$ cat config.mk
export PLATFORM = asap7
export DESIGN_NAME = sevenseg_scan_decoder
export DESIGN_NICKNAME = d
export VERILOG_FILES = /design/src/rtl/sevenseg_pkg.sv /design/src/rtl/sevenseg_decoder.sv /design/src/rtl/sevenseg_scan_decoder.sv
export SDC_FILE = /design/constraint.sdc
export NUM_CORES = 1
export LEC_CHECK = 0
export BUFFER_PORTS_ARGS = -buffer_cell BUFx2_ASAP7_75t_R
export CELL_PAD_IN_SITES_DETAIL_PLACEMENT = 0
export CELL_PAD_IN_SITES_GLOBAL_PLACEMENT = 1
export CORE_UTILIZATION = 45
export CORNER = TC
export CTS_BUF_LIST = BUFx16f_ASAP7_75t_R
export CTS_CLUSTER_SIZE = 8
export DETAILED_ROUTE_END_ITERATION = 10
export GPL_TIMING_DRIVEN = 0
export PLACE_DENSITY_LB_ADDON = 0.3
export SYNTH_ARGS = -nofsm -noshare
export SYNTH_HDL_FRONTEND = slang
export SYNTH_SLANG_ARGS = --single-unit
$ cat constraint.sdc
# times in ps, capacitances in fF
create_clock -name clk_i -period 350 [get_ports clk_i]
set_clock_uncertainty 20 [all_clocks]
set_input_delay 17.5 -clock clk_i [delete_from_list [all_inputs] [get_ports clk_i]]
set_output_delay 17.5 -clock clk_i [all_outputs]
set_load 2 [all_outputs]
$ cat src/rtl/sevenseg_pkg.sv
// Shared glyph constants, FSM state type and digit-index helpers for the
// multiplexed 7-segment scan decoder.
package sevenseg_pkg;

  // Active-low segment patterns, bit order {g,f,e,d,c,b,a}
  localparam logic [6:0] SEG_0     = 7'b1000000;
  localparam logic [6:0] SEG_1     = 7'b1111001;
  localparam logic [6:0] SEG_2     = 7'b0100100;
  localparam logic [6:0] SEG_3     = 7'b0110000;
  localparam logic [6:0] SEG_4     = 7'b0011001;
  localparam logic [6:0] SEG_5     = 7'b0010010;
  localparam logic [6:0] SEG_6     = 7'b0000010;
  localparam logic [6:0] SEG_7     = 7'b1111000;
  localparam logic [6:0] SEG_8     = 7'b0000000;
  localparam logic [6:0] SEG_9     = 7'b0010000;
  localparam logic [6:0] SEG_BLANK = 7'b1111111;

  typedef enum logic {IDLE, COLLECT} state_t;

  typedef logic [1:0] digit_idx_t;

  function automatic logic [2:0] low_count(input logic [3:0] an);
    logic [2:0] n;
    n = '0;
    for (int i = 0; i < 4; i++) begin
      n = n + {2'b00, ~an[i]};
    end
    return n;
  endfunction

  // Index of the lowest low bit; only meaningful when exactly one bit is low.
  function automatic digit_idx_t low_index(input logic [3:0] an);
    digit_idx_t idx;
    idx = '0;
    for (int i = 3; i >= 0; i--) begin
      if (!an[i]) idx = digit_idx_t'(i);
    end
    return idx;
  endfunction

endpackage

$ cat src/rtl/sevenseg_decoder.sv
// Combinational glyph-to-BCD decode; the exact inverse of the display encoder.
// Any pattern that is not one of the ten digit glyphs yields 4'hF with err set.
module sevenseg_decoder
  import sevenseg_pkg::*;
(
  input  logic [6:0] seg,
  output logic [3:0] digit,
  output logic       err
);

  always_comb begin
    digit = 4'hF;
    err   = 1'b0;
    case (seg)
      SEG_0:   digit = 4'd0;
      SEG_1:   digit = 4'd1;
      SEG_2:   digit = 4'd2;
      SEG_3:   digit = 4'd3;
      SEG_4:   digit = 4'd4;
      SEG_5:   digit = 4'd5;
      SEG_6:   digit = 4'd6;
      SEG_7:   digit = 4'd7;
      SEG_8:   digit = 4'd8;
      SEG_9:   digit = 4'd9;
      default: err   = 1'b1;
    endcase
  end

endmodule

$ cat src/rtl/sevenseg_scan_decoder.sv
// Rebuilds the four scanned digits of a multiplexed 7-segment display and publishes
// complete frames; a capture lands 2+c_settle_cycles cycles after the last input edge.
module sevenseg_scan_decoder
  import sevenseg_pkg::*;
#(
  parameter int unsigned c_clk_freq       = 100_000_000,
  parameter int unsigned c_settle_cycles  = 16,
  parameter int unsigned c_timeout_cycles = 400_000
) (
  input  logic        clk_i,
  input  logic        rst_ni,
  input  logic [3:0]  an_i,
  input  logic [6:0]  seg_i,
  input  logic        dp_i,
  output logic [15:0] digits_o,
  output logic [3:0]  dp_o,
  output logic        frame_valid_o,
  output logic        seg_err_o,
  output logic        an_err_o,
  output logic        timeout_o
);

  localparam int unsigned SW = $clog2(c_settle_cycles);
  localparam int unsigned TW = $clog2(c_timeout_cycles + 1);
  localparam logic [SW-1:0] SETTLE_ARM   = SW'(c_settle_cycles - 2);
  localparam logic [SW-1:0] SETTLE_MAX   = SW'(c_settle_cycles - 1);
  localparam logic [TW-1:0] TIMEOUT_LAST = TW'(c_timeout_cycles - 1);

  if (c_clk_freq == 0 || c_settle_cycles < 2 || c_timeout_cycles < 2) begin : g_bad_params
    $error("sevenseg_scan_decoder: parameter out of range");
  end

  logic [11:0]   sync_q1, sync_q2, prev;
  logic          changed;
  logic [SW-1:0] settle_cnt;
  logic          cap;
  logic [11:0]   cap_dat;

  assign changed = (sync_q2 != prev);

  // Stages reset to all-ones so the display looks blank until real data arrives.
  always_ff @(posedge clk_i or negedge rst_ni) begin
    if (!rst_ni) begin
      sync_q1    <= '1;
      sync_q2    <= '1;
      prev       <= '1;
      settle_cnt <= '0;
      cap        <= 1'b0;
      cap_dat    <= '1;
    end else begin
      sync_q1 <= {an_i, seg_i, dp_i};
      sync_q2 <= sync_q1;
      prev    <= sync_q2;
      cap     <= !changed && (settle_cnt == SETTLE_ARM);
      cap_dat <= sync_q2;
      if (changed) begin
        settle_cnt <= '0;
      end else if (settle_cnt != SETTLE_MAX) begin
        settle_cnt <= settle_cnt + SW'(1);
      end
    end
  end

  logic [3:0]  cap_an;
  logic [6:0]  cap_seg;
  logic        cap_dp;
  logic [2:0]  cap_lows;
  logic        cap_multi, cap_one;
  digit_idx_t  cap_idx;
  logic [3:0]  dec_digit;
  logic        dec_err;

  assign {cap_an, cap_seg, cap_dp} = cap_dat;
  assign cap_lows  = low_count(cap_an);
  assign cap_multi = (cap_lows > 3'd1);
  assign cap_one   = (cap_lows == 3'd1);
  assign cap_idx   = low_index(cap_an);

  sevenseg_decoder u_decoder (
    .seg   (cap_seg),
    .digit (dec_digit),
    .err   (dec_err)
  );

  state_t          state;
  logic [3:0]      seen, seen_next;
  logic [3:0][3:0] shadow;
  logic [3:0]      shadow_dp;
  logic            publish;
  logic [TW-1:0]   timeout_cnt;

  assign seen_next = seen | (4'b0001 << cap_idx);

  always_ff @(posedge clk_i or negedge rst_ni) begin
    if (!rst_ni) begin
      state         <= IDLE;
      seen          <= '0;
      shadow        <= '0;
      shadow_dp     <= '0;
      publish       <= 1'b0;
      timeout_cnt   <= '0;
      digits_o      <= '0;
      dp_o          <= '0;
      frame_valid_o <= 1'b0;
      seg_err_o     <= 1'b0;
      an_err_o      <= 1'b0;
      timeout_o     <= 1'b0;
    end else begin
      frame_valid_o <= 1'b0;
      seg_err_o     <= 1'b0;
      an_err_o      <= 1'b0;
      timeout_o     <= 1'b0;
      publish       <= 1'b0;

      if (publish) begin
        digits_o      <= shadow;
        dp_o          <= shadow_dp;
        frame_valid_o <= 1'b1;
        seen          <= '0;
      end

      // A capture in the same cycle as an expiring timeout takes precedence.
      if (cap) begin
        timeout_cnt <= '0;
        if (cap_multi) begin
          an_err_o <= 1'b1;
        end else if (cap_one) begin
          shadow[cap_idx]    <= dec_digit;
          shadow_dp[cap_idx] <= ~cap_dp;
          seg_err_o          <= dec_err;
          seen               <= seen_next;
          state              <= COLLECT;
          publish            <= (seen_next == 4'b1111);
        end
      end else if (state == COLLECT) begin
        if (timeout_cnt == TIMEOUT_LAST) begin
          timeout_o   <= 1'b1;
          seen        <= '0;
          state       <= IDLE;
          timeout_cnt <= '0;
        end else begin
          timeout_cnt <= timeout_cnt + TW'(1);
        end
      end
    end
  end

endmodule
# Yosys cells after proc, flatten, opt, wreduce, memory -nomap -nowiden
# Index checks and enable logic that the tools add are counted.
[word_totals] n_memories=0 wordCells=102 register_bits=110 mem_bits_rw=0 latch_bits=0 mem_bits_ro=0
[op_classes] bitwise=7 n_lt_le_gt_ge=3 n_addsub=5 muxes=40 n_reduce_logical=9 n_div=0 shifts=1 n_eq_ne=17 multipliers=0
[ops] op="$mux 19" count=3
[ops] op="$pmux 4 s10" count=1
[ops] op="$mux 4" count=9
[ops] op="$eq 7x5->1 const B" count=3
[ops] op="$eq 7x7->1 const B" count=3
[ops] op="$add 19x1->19 const B" count=1
[ops] op="$eq 19x19->1 const B" count=1
[ops] op="$mux 1" count=19
[ops] op="$bwmux 16" count=1
[ops] op="$eq 7x6->1 const B" count=2
[ops] op="$ne 12x12->1" count=1
[ops] op="$reduce_or 10->1" count=1
[ops] op="$demux 4 s2" count=1
[ops] op="$eq 4x4->1 const B" count=2
[ops] op="$mux 2" count=4
[ops] op="$eq 7x2->1 const B" count=1
[ops] op="$logic_not 7->1" count=1
[ops] op="$not 1->1" count=6
[ops] op="$add 4x1->4 const B" count=1
[ops] op="$bwmux 4" count=1
[ops] op="$ne 4x4->1 const B" count=1
[ops] op="$or 4x4->4" count=1
[ops] op="$reduce_bool 2->1" count=2
[ops] op="$shl 1x2->4 const A" count=1
[ops] op="other kinds (14)" count=15

# Logic depth before layout (Yosys ltp)
# Gate-level depths: netlist (run 1).
[depth] depth_word=10 depth_mapped=7

# Modules after synthesis
# From an unflattened synthesis (run 1), not the netlist that was laid out.
[hier_totals] cells_unflattened=447 area_unflattened_um2=71.005
[modules_own_cells] module="sevenseg_scan_decoder" instances=1 area_each_um2=68.220 seq_area_each_um2=41.699 cells_per_inst=415
[modules_own_cells] module="sevenseg_decoder" instances=1 area_each_um2=2.785 seq_area_each_um2=0.000 cells_per_inst=32

# Worst setup path after synthesis (run 1)
# OpenSTA, ideal clock, no wires.
[synth_path] kind="reg-to-reg" start="register cap_dat[9]" end="register shadow[9] (netlist bit)" arrival_time_ps=339.5 path_buffers=1 setup_ps=19.4 stages_incl_launch_ff=8 t_required_ps=310.6 slack_ps=-28.9 cell_sequence="DFFASRHQNx1 -> FAx1 -> XNOR2x2 -> AND3x1 -> BUFx3 -> AND3x4 -> AND3x1 -> AO21x1"
[synth_via] elab_chain_len=7 elab_cells_between_ends=16 classes_between="add/sub (3); order compare (3); eq/ne (1); mux (5); bitwise (2); reduce/logical (2)"
[synth_rtl] element="start, declared" line="sevenseg_scan_decoder.sv:37" text="logic [11:0] cap_dat;"
[synth_rtl] element="start signal, assigned" line="sevenseg_scan_decoder.sv:55" text="cap_dat <= sync_q2;"
[synth_rtl] element="$not 1->1 / $mux 2 (equally long branches)" line="sevenseg_pkg.sv:26, sevenseg_pkg.sv:36"
[synth_rtl] element="$add 1x1->2 / $mux 2 (equally long branches)" line="sevenseg_pkg.sv:26, sevenseg_pkg.sv:36"
[synth_rtl] element="$add 2x1->3, or another cell as far along" line="sevenseg_pkg.sv:26" text="n = n + {2'b00, ~an[i]};"
[synth_rtl] element="$add 3x1->3 / $logic_and 1x1->1 (equally long branches)" line="sevenseg_pkg.sv:26, sevenseg_scan_decoder.sv:128"
[synth_rtl] element="$gt 3x1->1 / $mux 4 (equally long branches)" line="sevenseg_scan_decoder.sv:75, sevenseg_scan_decoder.sv:128"
[synth_rtl] element="$not 1->1 (no line) / $demux 4 s2 (equally long branches)"
[synth_rtl] element="$reduce_and 3->1 (no line) / $bwmux 16 (equally long branches)"
[synth_rtl] element="end signal, assigned by index" line="sevenseg_scan_decoder.sv:128" text="shadow[cap_idx] <= dec_digit;"
[synth_rtl] element="end, declared" line="sevenseg_scan_decoder.sv:87" text="logic [3:0][3:0] shadow;"
# Several ways; a longest one is shown, not always the timed one.
# A chain may end at the register's enable or synchronous reset.

# Worst setup path after layout (run 1)
# Ends and elaborated chain as after synthesis.

==> results of run 1 <==
==> logic make-up after synthesis <==
kind of cell	count (synthesis)	synth area share [%]
simple gates	150	19.85
buf+inv	103	7.131
xor+xnor	21	4.680
fa+ha+maj	1	0.2836
other cells	1	0.06078
flops	110	57.94
compound gates	67	10.05
==> through the flow <==
step | setup TNS (ps) | total power [mW] | util (%)
finish | 0 | 0.6197 | 58.15
detailed placement | -532.2 | 0.2884 | 53.20
global route | -0.6589 | 0.6372 | 58.15
CTS | 0 | 0.6228 | 57.98
global placement | -645.3 | 0.2845 | 52.62
floorplan | -120.6 | 0.2724 | -
==> cell usage after synthesis (4+ instances only) <==
| master | count | area share, % |
|---|---|---|
| DFFASRHQNx1_ASAP7_75t_R | 110 | 58 |
| AND5x1_ASAP7_75t_R | 6 | 0.97 |
| OR3x1_ASAP7_75t_R | 20 | 2.4 |
| XNOR2x2_ASAP7_75t_R | 14 | 3.1 |
| AO21x1_ASAP7_75t_R | 13 | 1.6 |
| NAND2x1_ASAP7_75t_R | 47 | 5.7 |
| OR4x1_ASAP7_75t_R | 9 | 1.3 |
| OA22x2_ASAP7_75t_R | 8 | 1.6 |
| OA21x2_ASAP7_75t_R | 32 | 4.5 |
| AND3x1_ASAP7_75t_R | 24 | 2.9 |
| NOR2x1_ASAP7_75t_R | 8 | 0.97 |
| OAI21x1_ASAP7_75t_R | 9 | 1.5 |
| INVx1_ASAP7_75t_R | 85 | 5.2 |
| AND2x2_ASAP7_75t_R | 16 | 1.9 |
| NOR3x1_ASAP7_75t_R | 4 | 0.89 |
| OR5x1_ASAP7_75t_R | 4 | 0.65 |
| XOR2x2_ASAP7_75t_R | 7 | 1.6 |
| BUFx2_ASAP7_75t_R | 15 | 1.5 |
==> placed cells by master, fill, tap and decap left out, types with 9 or more instances in the layout <==
| master | synthesis | final |
|---|---|---|
| AND2x2_ASAP7_75t_R | 16 | 15 |
| AND3x1_ASAP7_75t_R | 24 | 23 |
| AO21x1_ASAP7_75t_R | 13 | 13 |
| BUFx16f_ASAP7_75t_R | 0 | 9 |
| BUFx2_ASAP7_75t_R | 15 | 102 |
| DFFASRHQNx1_ASAP7_75t_R | 110 | 110 |
| INVx1_ASAP7_75t_R | 85 | 86 |
| NAND2x1_ASAP7_75t_R | 47 | 47 |
| OA21x2_ASAP7_75t_R | 32 | 32 |
| OAI21x1_ASAP7_75t_R | 9 | 9 |
| OR3x1_ASAP7_75t_R | 20 | 20 |
| TIEHIx1_ASAP7_75t_R | 1 | 110 |
| XNOR2x2_ASAP7_75t_R | 14 | 14 |
==> repair_timing <==
| item | CTS | global route |
|---|---|---|
| setup endpoints to repair | 23 | 5 |
| resized for setup | 0 | 2 |
| pin swaps | 2 | 2 |
| setup buffers | 5 | 2 |
| hold buffers | 50 | 0 |
| hold endpoints to repair | 40 | 0 |
| cloned | 0 | 1 |
==> routing by layer <==
metal,part of all wire [%],global-route usage [%],wire length [um]
M6,0,0,0
M4,6.4,1.880,74
M2,40,15.59,462
M3,51,14.41,592
M5,2.3,2.172,26
M7,0,0,0
==> worst reg2reg max path: stages (launching register included) <==
cell	delay, ps
DFFASRHQNx1_ASAP7_75t_R	70
FAx1_ASAP7_75t_R	65
XNOR2x2_ASAP7_75t_R	40
AND3x2_ASAP7_75t_R	33
BUFx6f_ASAP7_75t_R	21
AND3x4_ASAP7_75t_R	33
AND3x1_ASAP7_75t_R	27
AO21x1_ASAP7_75t_R	16
==> registers in the layout (all words and copies together) (netlist names), 4 cells and up <==
name	cells
digits_o	16
cap_dat	12
shadow_dp	4
seen	4
shadow	16
sync_q2	12
dp_o	4
timeout_cnt	19
sync_q1	12
settle_cnt	4
==> layout make-up <==
type	instances	share of cell area (%)
tap	92	2.952
tie	110	5.294
clock inverter	7	0.5455
clock buffer	9	3.177
inverter	85	4.091
timing repair buffer	97	8.728
sequential	110	45.88
buffer	18	1.620
multi-input combinational	239	27.71
==> power by group through the flow <==
stage               combinational [mW]  clock [mW]  sequential (mW)
floorplan                       0.0262           0            0.246
global placement                0.0376           0            0.247
detailed placement              0.0415           0            0.247
CTS                             0.0536       0.328            0.242
global route                    0.0575       0.338            0.242
finish                          0.0542       0.324            0.241
==> how the worst max path moves through the flow <==
stage / cells past startpoint / startpoint / slack (ps) / end
finish: 7 / cap_dat[9] / 5 / shadow[9]
floorplan: 7 / cap_dat[9] / -21 / shadow[9]
global placement: 7 / cap_dat[9] / -40 / shadow[9]
detailed placement: 7 / cap_dat[9] / -43 / shadow[9]
global route: 7 / cap_dat[9] / -0.7 / shadow[9]
CTS: 7 / cap_dat[11] / 2 / shadow[9]
==> qor_table.md, run 1 <==
| Item | This run |
|:---|:---|
| Largest stage delay, worst path | 70 ps |
| Effective utilization at floorplan | 46.05% |
| Max_cap viols | 0 |
| Syn Area/Cell | 0.1589 um^2 |
| Maximum number of pins on one net before global-route repair | 45 |
| Net Sw Frac | 28.16% |
| Sequential share of the synthesized area | 57.94% |
| Top cell family by delay on the critical path | simple AND/OR/NAND/NOR gates |
| Startpoint of the worst register-to-register path | cap_dat[9] |
| Internal power | 0.4451 mW |
| Synthesized instance count | 453 |
| Root buffer cell | BUFx16f_ASAP7_75t_R |
| Worst Min Path Start | an_i[0] |
| Switching power | 0.1745 mW |
| Master of the slowest instance on the critical path | DFFASRHQNx1_ASAP7_75t_R |
| Relative contribution of combinational cells to total power | 8.8% |
| Sort of element at the end of the critical path | flop |
| Leakage dissipation | 66.64 nW |
| Number of instances in the placed design | 693 |
| Count of cell types in the netlist | 32 |
| Cell Chain, Critical Path | FAx1 > XNOR2x2 > AND3x2 > BUFx6f > AND3x4 > AND3x1 > AO21x1 |
| P per Cell Area | 6819 nW/um^2 |
| Vertical extent of the die | 14.65 um |
| CTS tree | done |
| # IOs | 38 |
| Clock latency on the worst-skew pair | 51 ps |
| Proportion of power drawn by the clock network | 52.3% |
| Final estimated routing congestion in global placement | 0.5469 |
| Share of post-route cells with drive strength above 1 | 32.59% |
| Routed vias | 4527 |
| Antenna Nets Post-Route | 0 |
| Number of warnings reported in the yosys synthesis log | 1 |
| Endpoint required time on the critical path | 359 ps |
| Wire length per cell | 1.506 um |
| Combined buffer and inverter count along the critical path | 1 |
| Post-Layout Inst Area | 90.88 um^2 |
| Final routed DRC violation total | 0 |
| Clock Path Buffers | 2 |
| Count of buffers from port buffering | 37 |
| Post-layout nets | 685 |
| Post-Place Setup Slack | -43.06 ps |
| Clock sink count | 110 |
| Die Outline Area | 214.5 um^2 |
| Synthesized area | 71.97 um^2 |
| Arrival time of data at the critical path endpoint | 354 ps |
| Worst Path Class, Setup | reg -> reg |
| Violation count after the first detailed-route iteration | 162 |
| Max Freq | 2.899 GHz |
| X dimension of the die | 14.65 um |
| Final hold violation count | 0 |
| Startpoint Class | flop |
| Total number of placement rows | 46 |
| Worst hold stages | 4 |
| Worst max-slew margin expressed relative to the limit | 58.98% |
| CP max FO | 6 |
| Min cycle time layout | 344.9 ps |
| Overall overflow remaining after global route | 0 |
| Number of failing setup endpoints in the final timing report | 0 |
| Synth-to-Final Area Change | 26.28% |
| Worst-Margin Slew | 131.2 ps |
| Sequential cell area | 41.70 um^2 |
| Total area of multi-input combinational cells | 25.18 um^2 |
| Final Slew Violations | 0 |
| Final wirelength | 1155 um |
| Post-synthesis sequential element count | 110 |
| Cell Area, Placed | 83.14 um^2 |
| Number of diodes added for antenna fixing | 0 |
| Total core area | 156.3 um^2 |
| Worst-case vdd ir drop | 3051 uV |
| Worst hold margin | 1.413 ps |
| Clock-pin transition on the worst setup and hold timing paths | 13 ps |
| H-tree levels | 3 |
| Register-to-register path setup slack | 5 ps |
| WHS Endpoint | sync_q1[8] |
| Post-synth top flop | DFFASRHQNx1_ASAP7_75t_R |
| Class of the tightest hold or removal check | in -> reg |
| Via count of the first global-routing pass | 4353 |
| Power share of the sequential group | 38.9% |
| End of the worst register-to-register path | shadow[9] |
| Vias per std cell | 5.902 |
| Wire length of the first global-routing pass | 1945 um |
| GR Util All Layers | 6.956% |
| Length in cells of the worst reg-to-reg path | 7 |
| Number of buffers inserted during clock tree synthesis | 9 |
| Iteration count of the initial detailed-routing pass | 3 |
| HPWL Detailed | 808 um |
| Number of fill cells | 807 |
| Number of standard cells in the layout, taps in and fillers out | 767 |
| Setup ws final | 5.101 ps |
| Result of the run | finished clean |
| Unrepaired setup endpoints after global routing | yes |
| Post-route clock period utilization | 98.54% |
| FFs w/ async S/R, synth | 100.0% |
No activity file was read; power rests on OpenSTA's default activity.
==> run 2, diff against run 1 <==
Settings changed: ABC_AREA from default to 1, CTS_CLUSTER_DIAMETER from default to 40, SYNTH_HIERARCHICAL from default to 1, SYNTH_MINIMUM_KEEP_SIZE from default to 0.
==> qor_table.md, run 2 <==
| Item | This run | vs previous |
|:---|:---|:---|
| Result of the run | finished clean |  |
| Wire length of the first global-routing pass | 2109 um | +8.4% |
| Clock-pin transition on the worst setup and hold timing paths | 13 ps | about the same |
| Register-to-register path setup slack | 13 ps | +8 ps |
| Area share of the largest cell type after synthesis | 52.67% | -5.3 points |
| Number of standard cells in the layout, taps in and fillers out | 839 | +9.4% |
| CP max FO | 10 | +4 |
| # IOs | 38 | unchanged |
| Post-layout nets | 753 | +9.9% |
| Worst-case vdd ir drop | 2904 uV | -4.8% |
| Wire length per cell | 1.472 um | -2.2% |
| Violation count after the first detailed-route iteration | 110 | -32% |
| Yosys top cell by area | DFFASRHQNx1_ASAP7_75t_R |  |
| Cell Area, Placed | 90.34 um^2 | +8.7% |
| Number of warnings reported in the yosys synthesis log | 33 | +32 |
| Vertical extent of the die | 15.26 um | +4.2% |
| Final estimated routing congestion in global placement | 0.5345 | -2.3% |
| Proportion of power drawn by the clock network | 53.0% | +0.7 points |
| Unrepaired setup endpoints after global routing | no |  |
| Synth-to-Final Area Change | 24.02% |  |
| Final routed DRC violation total | 0 | unchanged |
| Total core area | 171.5 um^2 | +9.7% |
| Leakage dissipation | 70.35 nW | +5.6% |
| Count of cell types in the netlist | 37 | +16% |
| Clock sink count | 110 | unchanged |
| Startpoint Class | flop |  |
| Share of post-route cells with drive strength above 1 | 27.73% | -4.9 points |
| Synthesized instance count | 523 | +15% |
| Class of the tightest hold or removal check | in -> async |  |
| Arrival time of data at the critical path endpoint | 345 ps | -9 ps |
| Maximum number of pins on one net before global-route repair | 59 | +31% |
| Sequential share of the synthesized area | 52.67% | -5.3 points |
| CTS tree | done |  |
| Sort of element at the end of the critical path | flop |  |
| Net Sw Frac | 29.24% | +1.1 points |
| Worst max-slew margin expressed relative to the limit | 76.07% | +17 points |
| Relative contribution of combinational cells to total power | 8.8% | about the same |
| Antenna Nets Post-Route | 0 | unchanged |
| Startpoint of the worst register-to-register path | cap_dat[11] |  |
| Root buffer cell | BUFx16f_ASAP7_75t_R |  |
| Clock Path Buffers | 2 | unchanged |
| Post-route clock period utilization | 96.17% | -2.4 points |
| Final Slew Violations | 0 | unchanged |
| HPWL Detailed | 887.6 um | +9.9% |
| Power share of the sequential group | 38.2% | -0.7 points |
| Synthesized area | 79.17 um^2 | +10% |
| Length in cells of the worst reg-to-reg path | 8 | +1 |
| Internal power | 0.4465 mW | +0.31% |
| Via count of the first global-routing pass | 4633 | +6.4% |
| Count of buffers from port buffering | 37 | unchanged |
| Layer with the highest usage | M2 |  |
| Routed vias | 4835 | +6.8% |
| Endpoint required time on the critical path | 358 ps | about the same |
| Number of instances in the placed design | 767 | +11% |
| Final hold violation count | 0 | unchanged |
| Master of the slowest instance on the critical path | DFFASRHQNx1_ASAP7_75t_R |  |
| GR M4 Demand/Resource | 1.992% | +0.11 points |
| H-tree levels | 3 | unchanged |
| Min cycle time layout | 336.6 ps | -8.308 ps |
| Number of diodes added for antenna fixing | 0 | unchanged |
| Syn Area/Cell | 0.1514 um^2 | -4.7% |
| Cell Chain, Critical Path | FAx1 > BUFx3 > AO21x2 > NOR2x2 > AND3x1 > BUFx6f > NAND2x1 > OAI21x1 |  |
| Worst hold margin | 4.069 ps | +2.656 ps |
| Largest registers in the final layout | timeout_cnt (19), digits_o (16), shadow (16) |  |
| M3 demand-to-capacity share in global routing | 14.64% | +0.23 points |
| Overall overflow remaining after global route | 0 | unchanged |
| Post-synth top flop | DFFASRHQNx1_ASAP7_75t_R |  |
| Top library cells by usage in the layout, fill and taps aside | DFFASRHQNx1_ASAP7_75t_R, TIEHIx1_ASAP7_75t_R, BUFx2_ASAP7_75t_R |  |
| Iteration count of the initial detailed-routing pass | 4 | +1 |
| Cell types occupying the most area after synthesis | DFFASRHQNx1_ASAP7_75t_R, NOR2x1_ASAP7_75t_R, INVx1_ASAP7_75t_R, NAND2x1_ASAP7_75t_R, AO21x1_ASAP7_75t_R |  |
| Post-synthesis sequential element count | 110 | unchanged |
| Clock latency on the worst-skew pair | 49 ps | -2 ps |
| Number of buffers inserted during clock tree synthesis | 9 | unchanged |
| Total number of placement rows | 48 | +4.3% |
| Effective utilization at floorplan | 46.17% | +0.12 points |
| Flip-flop count of the largest register after layout | 19 | unchanged |
| Max Freq | 2.971 GHz | +2.5% |
| Final wirelength | 1235 um | +6.9% |
| Switching power | 0.1845 mW | +5.7% |
| Register name with the most flops | timeout_cnt |  |
| Vias per std cell | 5.763 | -2.4% |
| GR Util All Layers | 7.063% | +0.11 points |
| Max_cap viols | 0 | unchanged |
| Most common cell in the netlist | DFFASRHQNx1_ASAP7_75t_R |  |
| X dimension of the die | 15.26 um | +4.2% |
| Worst Path Class, Setup | reg -> reg |  |
| Die Outline Area | 233.0 um^2 | +8.6% |
| Number of failing setup endpoints in the final timing report | 0 | unchanged |
| FFs w/ async S/R, synth | 100.0% | unchanged |
| Worst-Margin Slew | 76.57 ps | -54.68 ps |
| End of the worst register-to-register path | shadow[7] |  |
| Synth top cells by count | DFFASRHQNx1_ASAP7_75t_R, INVx1_ASAP7_75t_R, NOR2x1_ASAP7_75t_R, NAND2x1_ASAP7_75t_R, AO21x1_ASAP7_75t_R |  |
| Post-Layout Inst Area | 98.18 um^2 | +8.0% |
| M2 track utilization from global routing | 15.42% | -0.17 points |
| Largest stage delay, worst path | 75 ps | +5 ps |
| P per Cell Area | 6428 nW/um^2 | -5.7% |
## run 2: cell count changes in the layout (fill, tap and decap cells not counted), moves of 7 or more
cell,before,now
NOR2x1_ASAP7_75t_R,8,70
AO21x1_ASAP7_75t_R,13,36
OR4x1_ASAP7_75t_R,8,1
OA22x2_ASAP7_75t_R,8,0
BUFx2_ASAP7_75t_R,102,94
AOI21x1_ASAP7_75t_R,0,15
NAND2x1_ASAP7_75t_R,47,38
OR3x1_ASAP7_75t_R,20,9
NOR2x2_ASAP7_75t_R,0,15
NAND2x2_ASAP7_75t_R,0,9
OA21x2_ASAP7_75t_R,32,10
AND3x1_ASAP7_75t_R,23,13
OAI21x1_ASAP7_75t_R,9,22
## run 2: through the flow
stage,utilization [%],setup WS [ps],setup TNS [ps],total power [mW]
after floorplan,-,15.82,0,0.2744
after global placement,52.16,-3.571,-14.92,0.2863
after detailed placement,52.69,-11.36,-60.22,0.2902
after CTS,57.11,0.8491,0,0.6335
after global routing,57.26,3.036,0,0.6493
final,57.26,13.41,0,0.6311
## run 2: cell families (layout without fill, tap and decap cells)
group	Yosys count	count (layout)	share of synthesized area (%)
simple gates	197	197	25.43
flops	110	110	52.67
buf+inv	108	219	6.703
compound gates	91	91	11.82
xor+xnor	15	15	3.057
fa+ha+maj	1	1	0.2578
other cells	1	110	0.05525
## run 2: layout make-up
cell class,instances,area (um^2)
flip-flops and latches,110,41.70
multi-input cells,304,32.12
well taps,96,2.799
repair buffers,95,7.757
clock buffers,9,2.887
fillers,866,73.28
tie cells,110,4.811
plain buffers,10,0.8602
inverters,98,4.447
clock inverters,7,0.8019
## run 2: worst max-delay path, delay by kind of cell, from the launching register on
kind / cells / cell delay (ps)
simple gates: 3 / 75
flops: 1 / 75
fa+ha+maj: 1 / 56
buf+inv: 2 / 51
compound gates: 2 / 35
## run 2: worst max-delay path by stage
stage / start / endpoint / slack, ps
5_1_grt: cap_dat[11] / shadow[7] / 3
3_3_place_gp: cap_dat[9] / shadow[7] / -4
6_report: cap_dat[11] / shadow[7] / 13
3_5_place_dp: cap_dat[9] / shadow[7] / -11
2_1_floorplan: cap_dat[9] / shadow_dp[1] / 16
4_1_cts: cap_dat[8] / shadow[4] / 0.8
## run 2: repair_timing
| action | 4_1_cts | 5_1_grt |
|---|---|---|
| cloned | 0 | 0 |
| setup buffers | 2 | 3 |
| endpoints found under the setup margin | 10 | 10 |
| resized for setup | 0 | 0 |
| hold buffers | 51 | 0 |
| endpoints found under the hold margin | 122 | 0 |
| pin swaps | 1 | 0 |
## run 2: power groups by stage
stage	logic (mW)	clock network (mW)	registers (mW)
global placement	0.0401	0	0.246
finish	0.0558	0.334	0.241
CTS	0.0545	0.338	0.241
global route	0.0594	0.349	0.241
floorplan	0.0288	0	0.246
detailed placement	0.0440	0	0.246
## run 2: metal layers
layer | routed length [um] | vias up
M1 | - | 1926
M5 | 33 | 0
M4 | 69 | 31
M6 | 0 | 0
M2 | 491 | 2719
M3 | 641 | 159
M7 | 0 | -
==> run 3, diff against run 2 <==
Settings changed: GPL_TIMING_DRIVEN 0 to default.
==> qor_table.md, run 3 (synthesized netlist as in run 2, its figures left out) <==
| Item | This run | vs previous |
|:---|:---|:---|
| Final wirelength | 1265 um | +2.4% |
| Max Freq | 3.001 GHz | +1.0% |
| Flip-flop count of the largest register after layout | 19 | unchanged |
| Min cycle time layout | 333.2 ps | -3.379 ps |
| Length of routed M4 wiring | 71 um | +2.9% |
| P per Cell Area | 6483 nW/um^2 | +0.86% |
| Class of the tightest hold or removal check | in -> async |  |
| Largest registers in the final layout | timeout_cnt (19), digits_o (16), shadow (16) |  |
| Synth-to-Final Area Change | 22.41% |  |
| Unrepaired setup endpoints after global routing | no |  |
| CP max FO | 10 | unchanged |
| Wire length of the first global-routing pass | 2118 um | +0.43% |
| HPWL Detailed | 915.3 um | +3.1% |
| Wire length per cell | 1.522 um | +3.4% |
| Clock-pin transition on the worst setup and hold timing paths | 14 ps | about the same |
| Clock sink count | 110 | unchanged |
| # IOs | 38 | unchanged |
| Total power | 0.6283 mW | -0.44% |
| Total Neg Setup Slack | 0 ps | unchanged |
| Post-layout nets | 745 | -1.1% |
| Worst max-slew margin expressed relative to the limit | 58.53% | -18 points |
| X dimension of the die | 15.26 um | unchanged |
| Vertical extent of the die | 15.26 um | unchanged |
| Sort of element at the end of the critical path | flop |  |
| Routed vias | 4806 | -0.60% |
| CTS tree | done |  |
| Number of fill cells | 864 | -0.23% |
| Total core area | 171.5 um^2 | unchanged |
| Via count of the first global-routing pass | 4536 | -2.1% |
| Share of post-route cells with drive strength above 1 | 26.80% | -0.92 points |
| Final Slew Violations | 0 | unchanged |
| Number of buffers inserted during clock tree synthesis | 9 | unchanged |
| Max_cap viols | 0 | unchanged |
| Worst hold margin | -4.927 ps | -8.996 ps |
| Number of diodes added for antenna fixing | 0 | unchanged |
| Number of failing setup endpoints in the final timing report | 0 | unchanged |
| Arrival time of data at the critical path endpoint | 342 ps | -3 ps |
| Worst-Margin Slew | 132.7 ps | +56.13 ps |
| Effective utilization at floorplan | 46.17% | unchanged |
| Antenna Nets Post-Route | 0 | unchanged |
| Total area of multi-input combinational cells | 32.12 um^2 | unchanged |
| Die Outline Area | 233.0 um^2 | unchanged |
| Maximum number of pins on one net before global-route repair | 61 | +3.4% |
| Root buffer cell | BUFx16f_ASAP7_75t_R |  |
| Count of buffers from port buffering | 37 | unchanged |
| Register name with the most flops | timeout_cnt |  |
| Violation count after the first detailed-route iteration | 98 | -11% |
| Final hold violation count | 2 | +2 |
| Clock latency on the worst-skew pair | 50 ps | about the same |
| Clock Path Buffers | 2 | unchanged |
| Leakage dissipation | 68.06 nW | -3.2% |
| Post-route clock period utilization | 95.20% | -0.97 points |
| M2 wire length | 512 um | +4.3% |
| H-tree levels | 3 | unchanged |
| Startpoint Class | flop |  |
| Post-CTS Setup Inserts | 0 | -2 |
| Total number of placement rows | 48 | unchanged |
| Worst Path Class, Setup | reg -> reg |  |
| Endpoint required time on the critical path | 359 ps | about the same |
| Number of gates resized after cts | 0 | unchanged |
| Vias per std cell | 5.783 | +0.36% |
| Sequential cell area | 41.70 um^2 | unchanged |
| Result of the run | complete, but fails checks |  |
| Length in cells of the worst reg-to-reg path | 8 | unchanged |
| Worst-case vdd ir drop | 2827 uV | -2.6% |
| M3 Routed Length | 652 um | +1.7% |
| Violated checks | hold timing |  |
| Iteration count of the initial detailed-routing pass | 2 | -2 |
| GR Util All Layers | 7.085% | +0.022 points |
| Final routed DRC violation total | 0 | unchanged |
| Final estimated routing congestion in global placement | 0.5309 | -0.67% |
| Top library cells by usage in the layout, fill and taps aside | DFFASRHQNx1_ASAP7_75t_R, TIEHIx1_ASAP7_75t_R, INVx1_ASAP7_75t_R |  |
| Overall overflow remaining after global route | 0 | unchanged |
==> run 3: cell count changes in the layout (fill, tap and decap cells not counted), sizes merged <==
cell	before	now
BUF	114	106
==> run 3: power by group <==
| group | total (mW) | internal [mW] | switching [mW] |
|---|---|---|---|
| combinational | 0.0529 | 0.0206 | 0.0322 |
| sequential | 0.241 | 0.237 | 0.00405 |
| clock | 0.335 | 0.187 | 0.148 |
| total | 0.628 | 0.444 | 0.184 |
==> run 3: worst paths after layout <==
| path | from | end | slack, ps |
|---|---|---|---|
| worst min-delay path | rst_ni | dp_o[3] | -5 |
| max in group asynchronous | rst_ni | sync_q2[8] | 252 |
| worst max register to register | cap_dat[9] | shadow[8] | 17 |
| worst max-delay path | cap_dat[9] | shadow[8] | 17 |
| min in group clk_i | seg_i[1] | sync_q1[2] | 16 |
| worst min register to register | sync_q1[1] | sync_q2[1] | 25 |
==> run 3: metrics by stage <==
stage                     hold slack, ps  cell area [um^2]  cells  utilization (%)  worst slack [ps]
after floorplan                   -29.17             83.94    632                -             15.82
after global placement             3.007             89.49    764            52.19             26.59
after detailed placement           2.974             89.49    764            52.19             18.46
after CTS                          5.080             96.91    831            56.52             14.54
after global routing               4.665             96.91    831            56.52             1.778
final                             -4.927             96.91    831            56.52             16.79
==> run 3: what timing repair did <==
item | in CTS | in global routing
endpoints found under the setup margin | 0 | 0
hold endpoints to repair | 55 | 0
hold buffers | 51 | 0
==> run 3: cell type report <==
type	count	area share, %
well taps	96	2.889
inverters	98	4.589
flip-flops and latches	110	43.03
tie cells	110	4.965
repair buffers	97	7.567
clock inverters	7	0.8425
multi-input cells	304	33.14
clock buffers	9	2.979
==> run 3: critical path, stage by stage (launching register included) <==
cell and delay [ps]:
DFFASRHQNx1_ASAP7_75t_R 69, FAx1_ASAP7_75t_R 68, OAI21x1_ASAP7_75t_R 34, NOR2x2_ASAP7_75t_R 18
BUFx3_ASAP7_75t_R 30, INVx4_ASAP7_75t_R 16, NOR2x2_ASAP7_75t_R 24, NOR2x1_ASAP7_75t_R 15
AO21x2_ASAP7_75t_R 18
==> run 3: routing by layer <==
layer	global-route usage [%]	part of all wire (%)
M4	1.838	5.6
M3	14.39	52
M7	0	0
M5	2.198	2.3
M2	16.25	40
M6	0	0
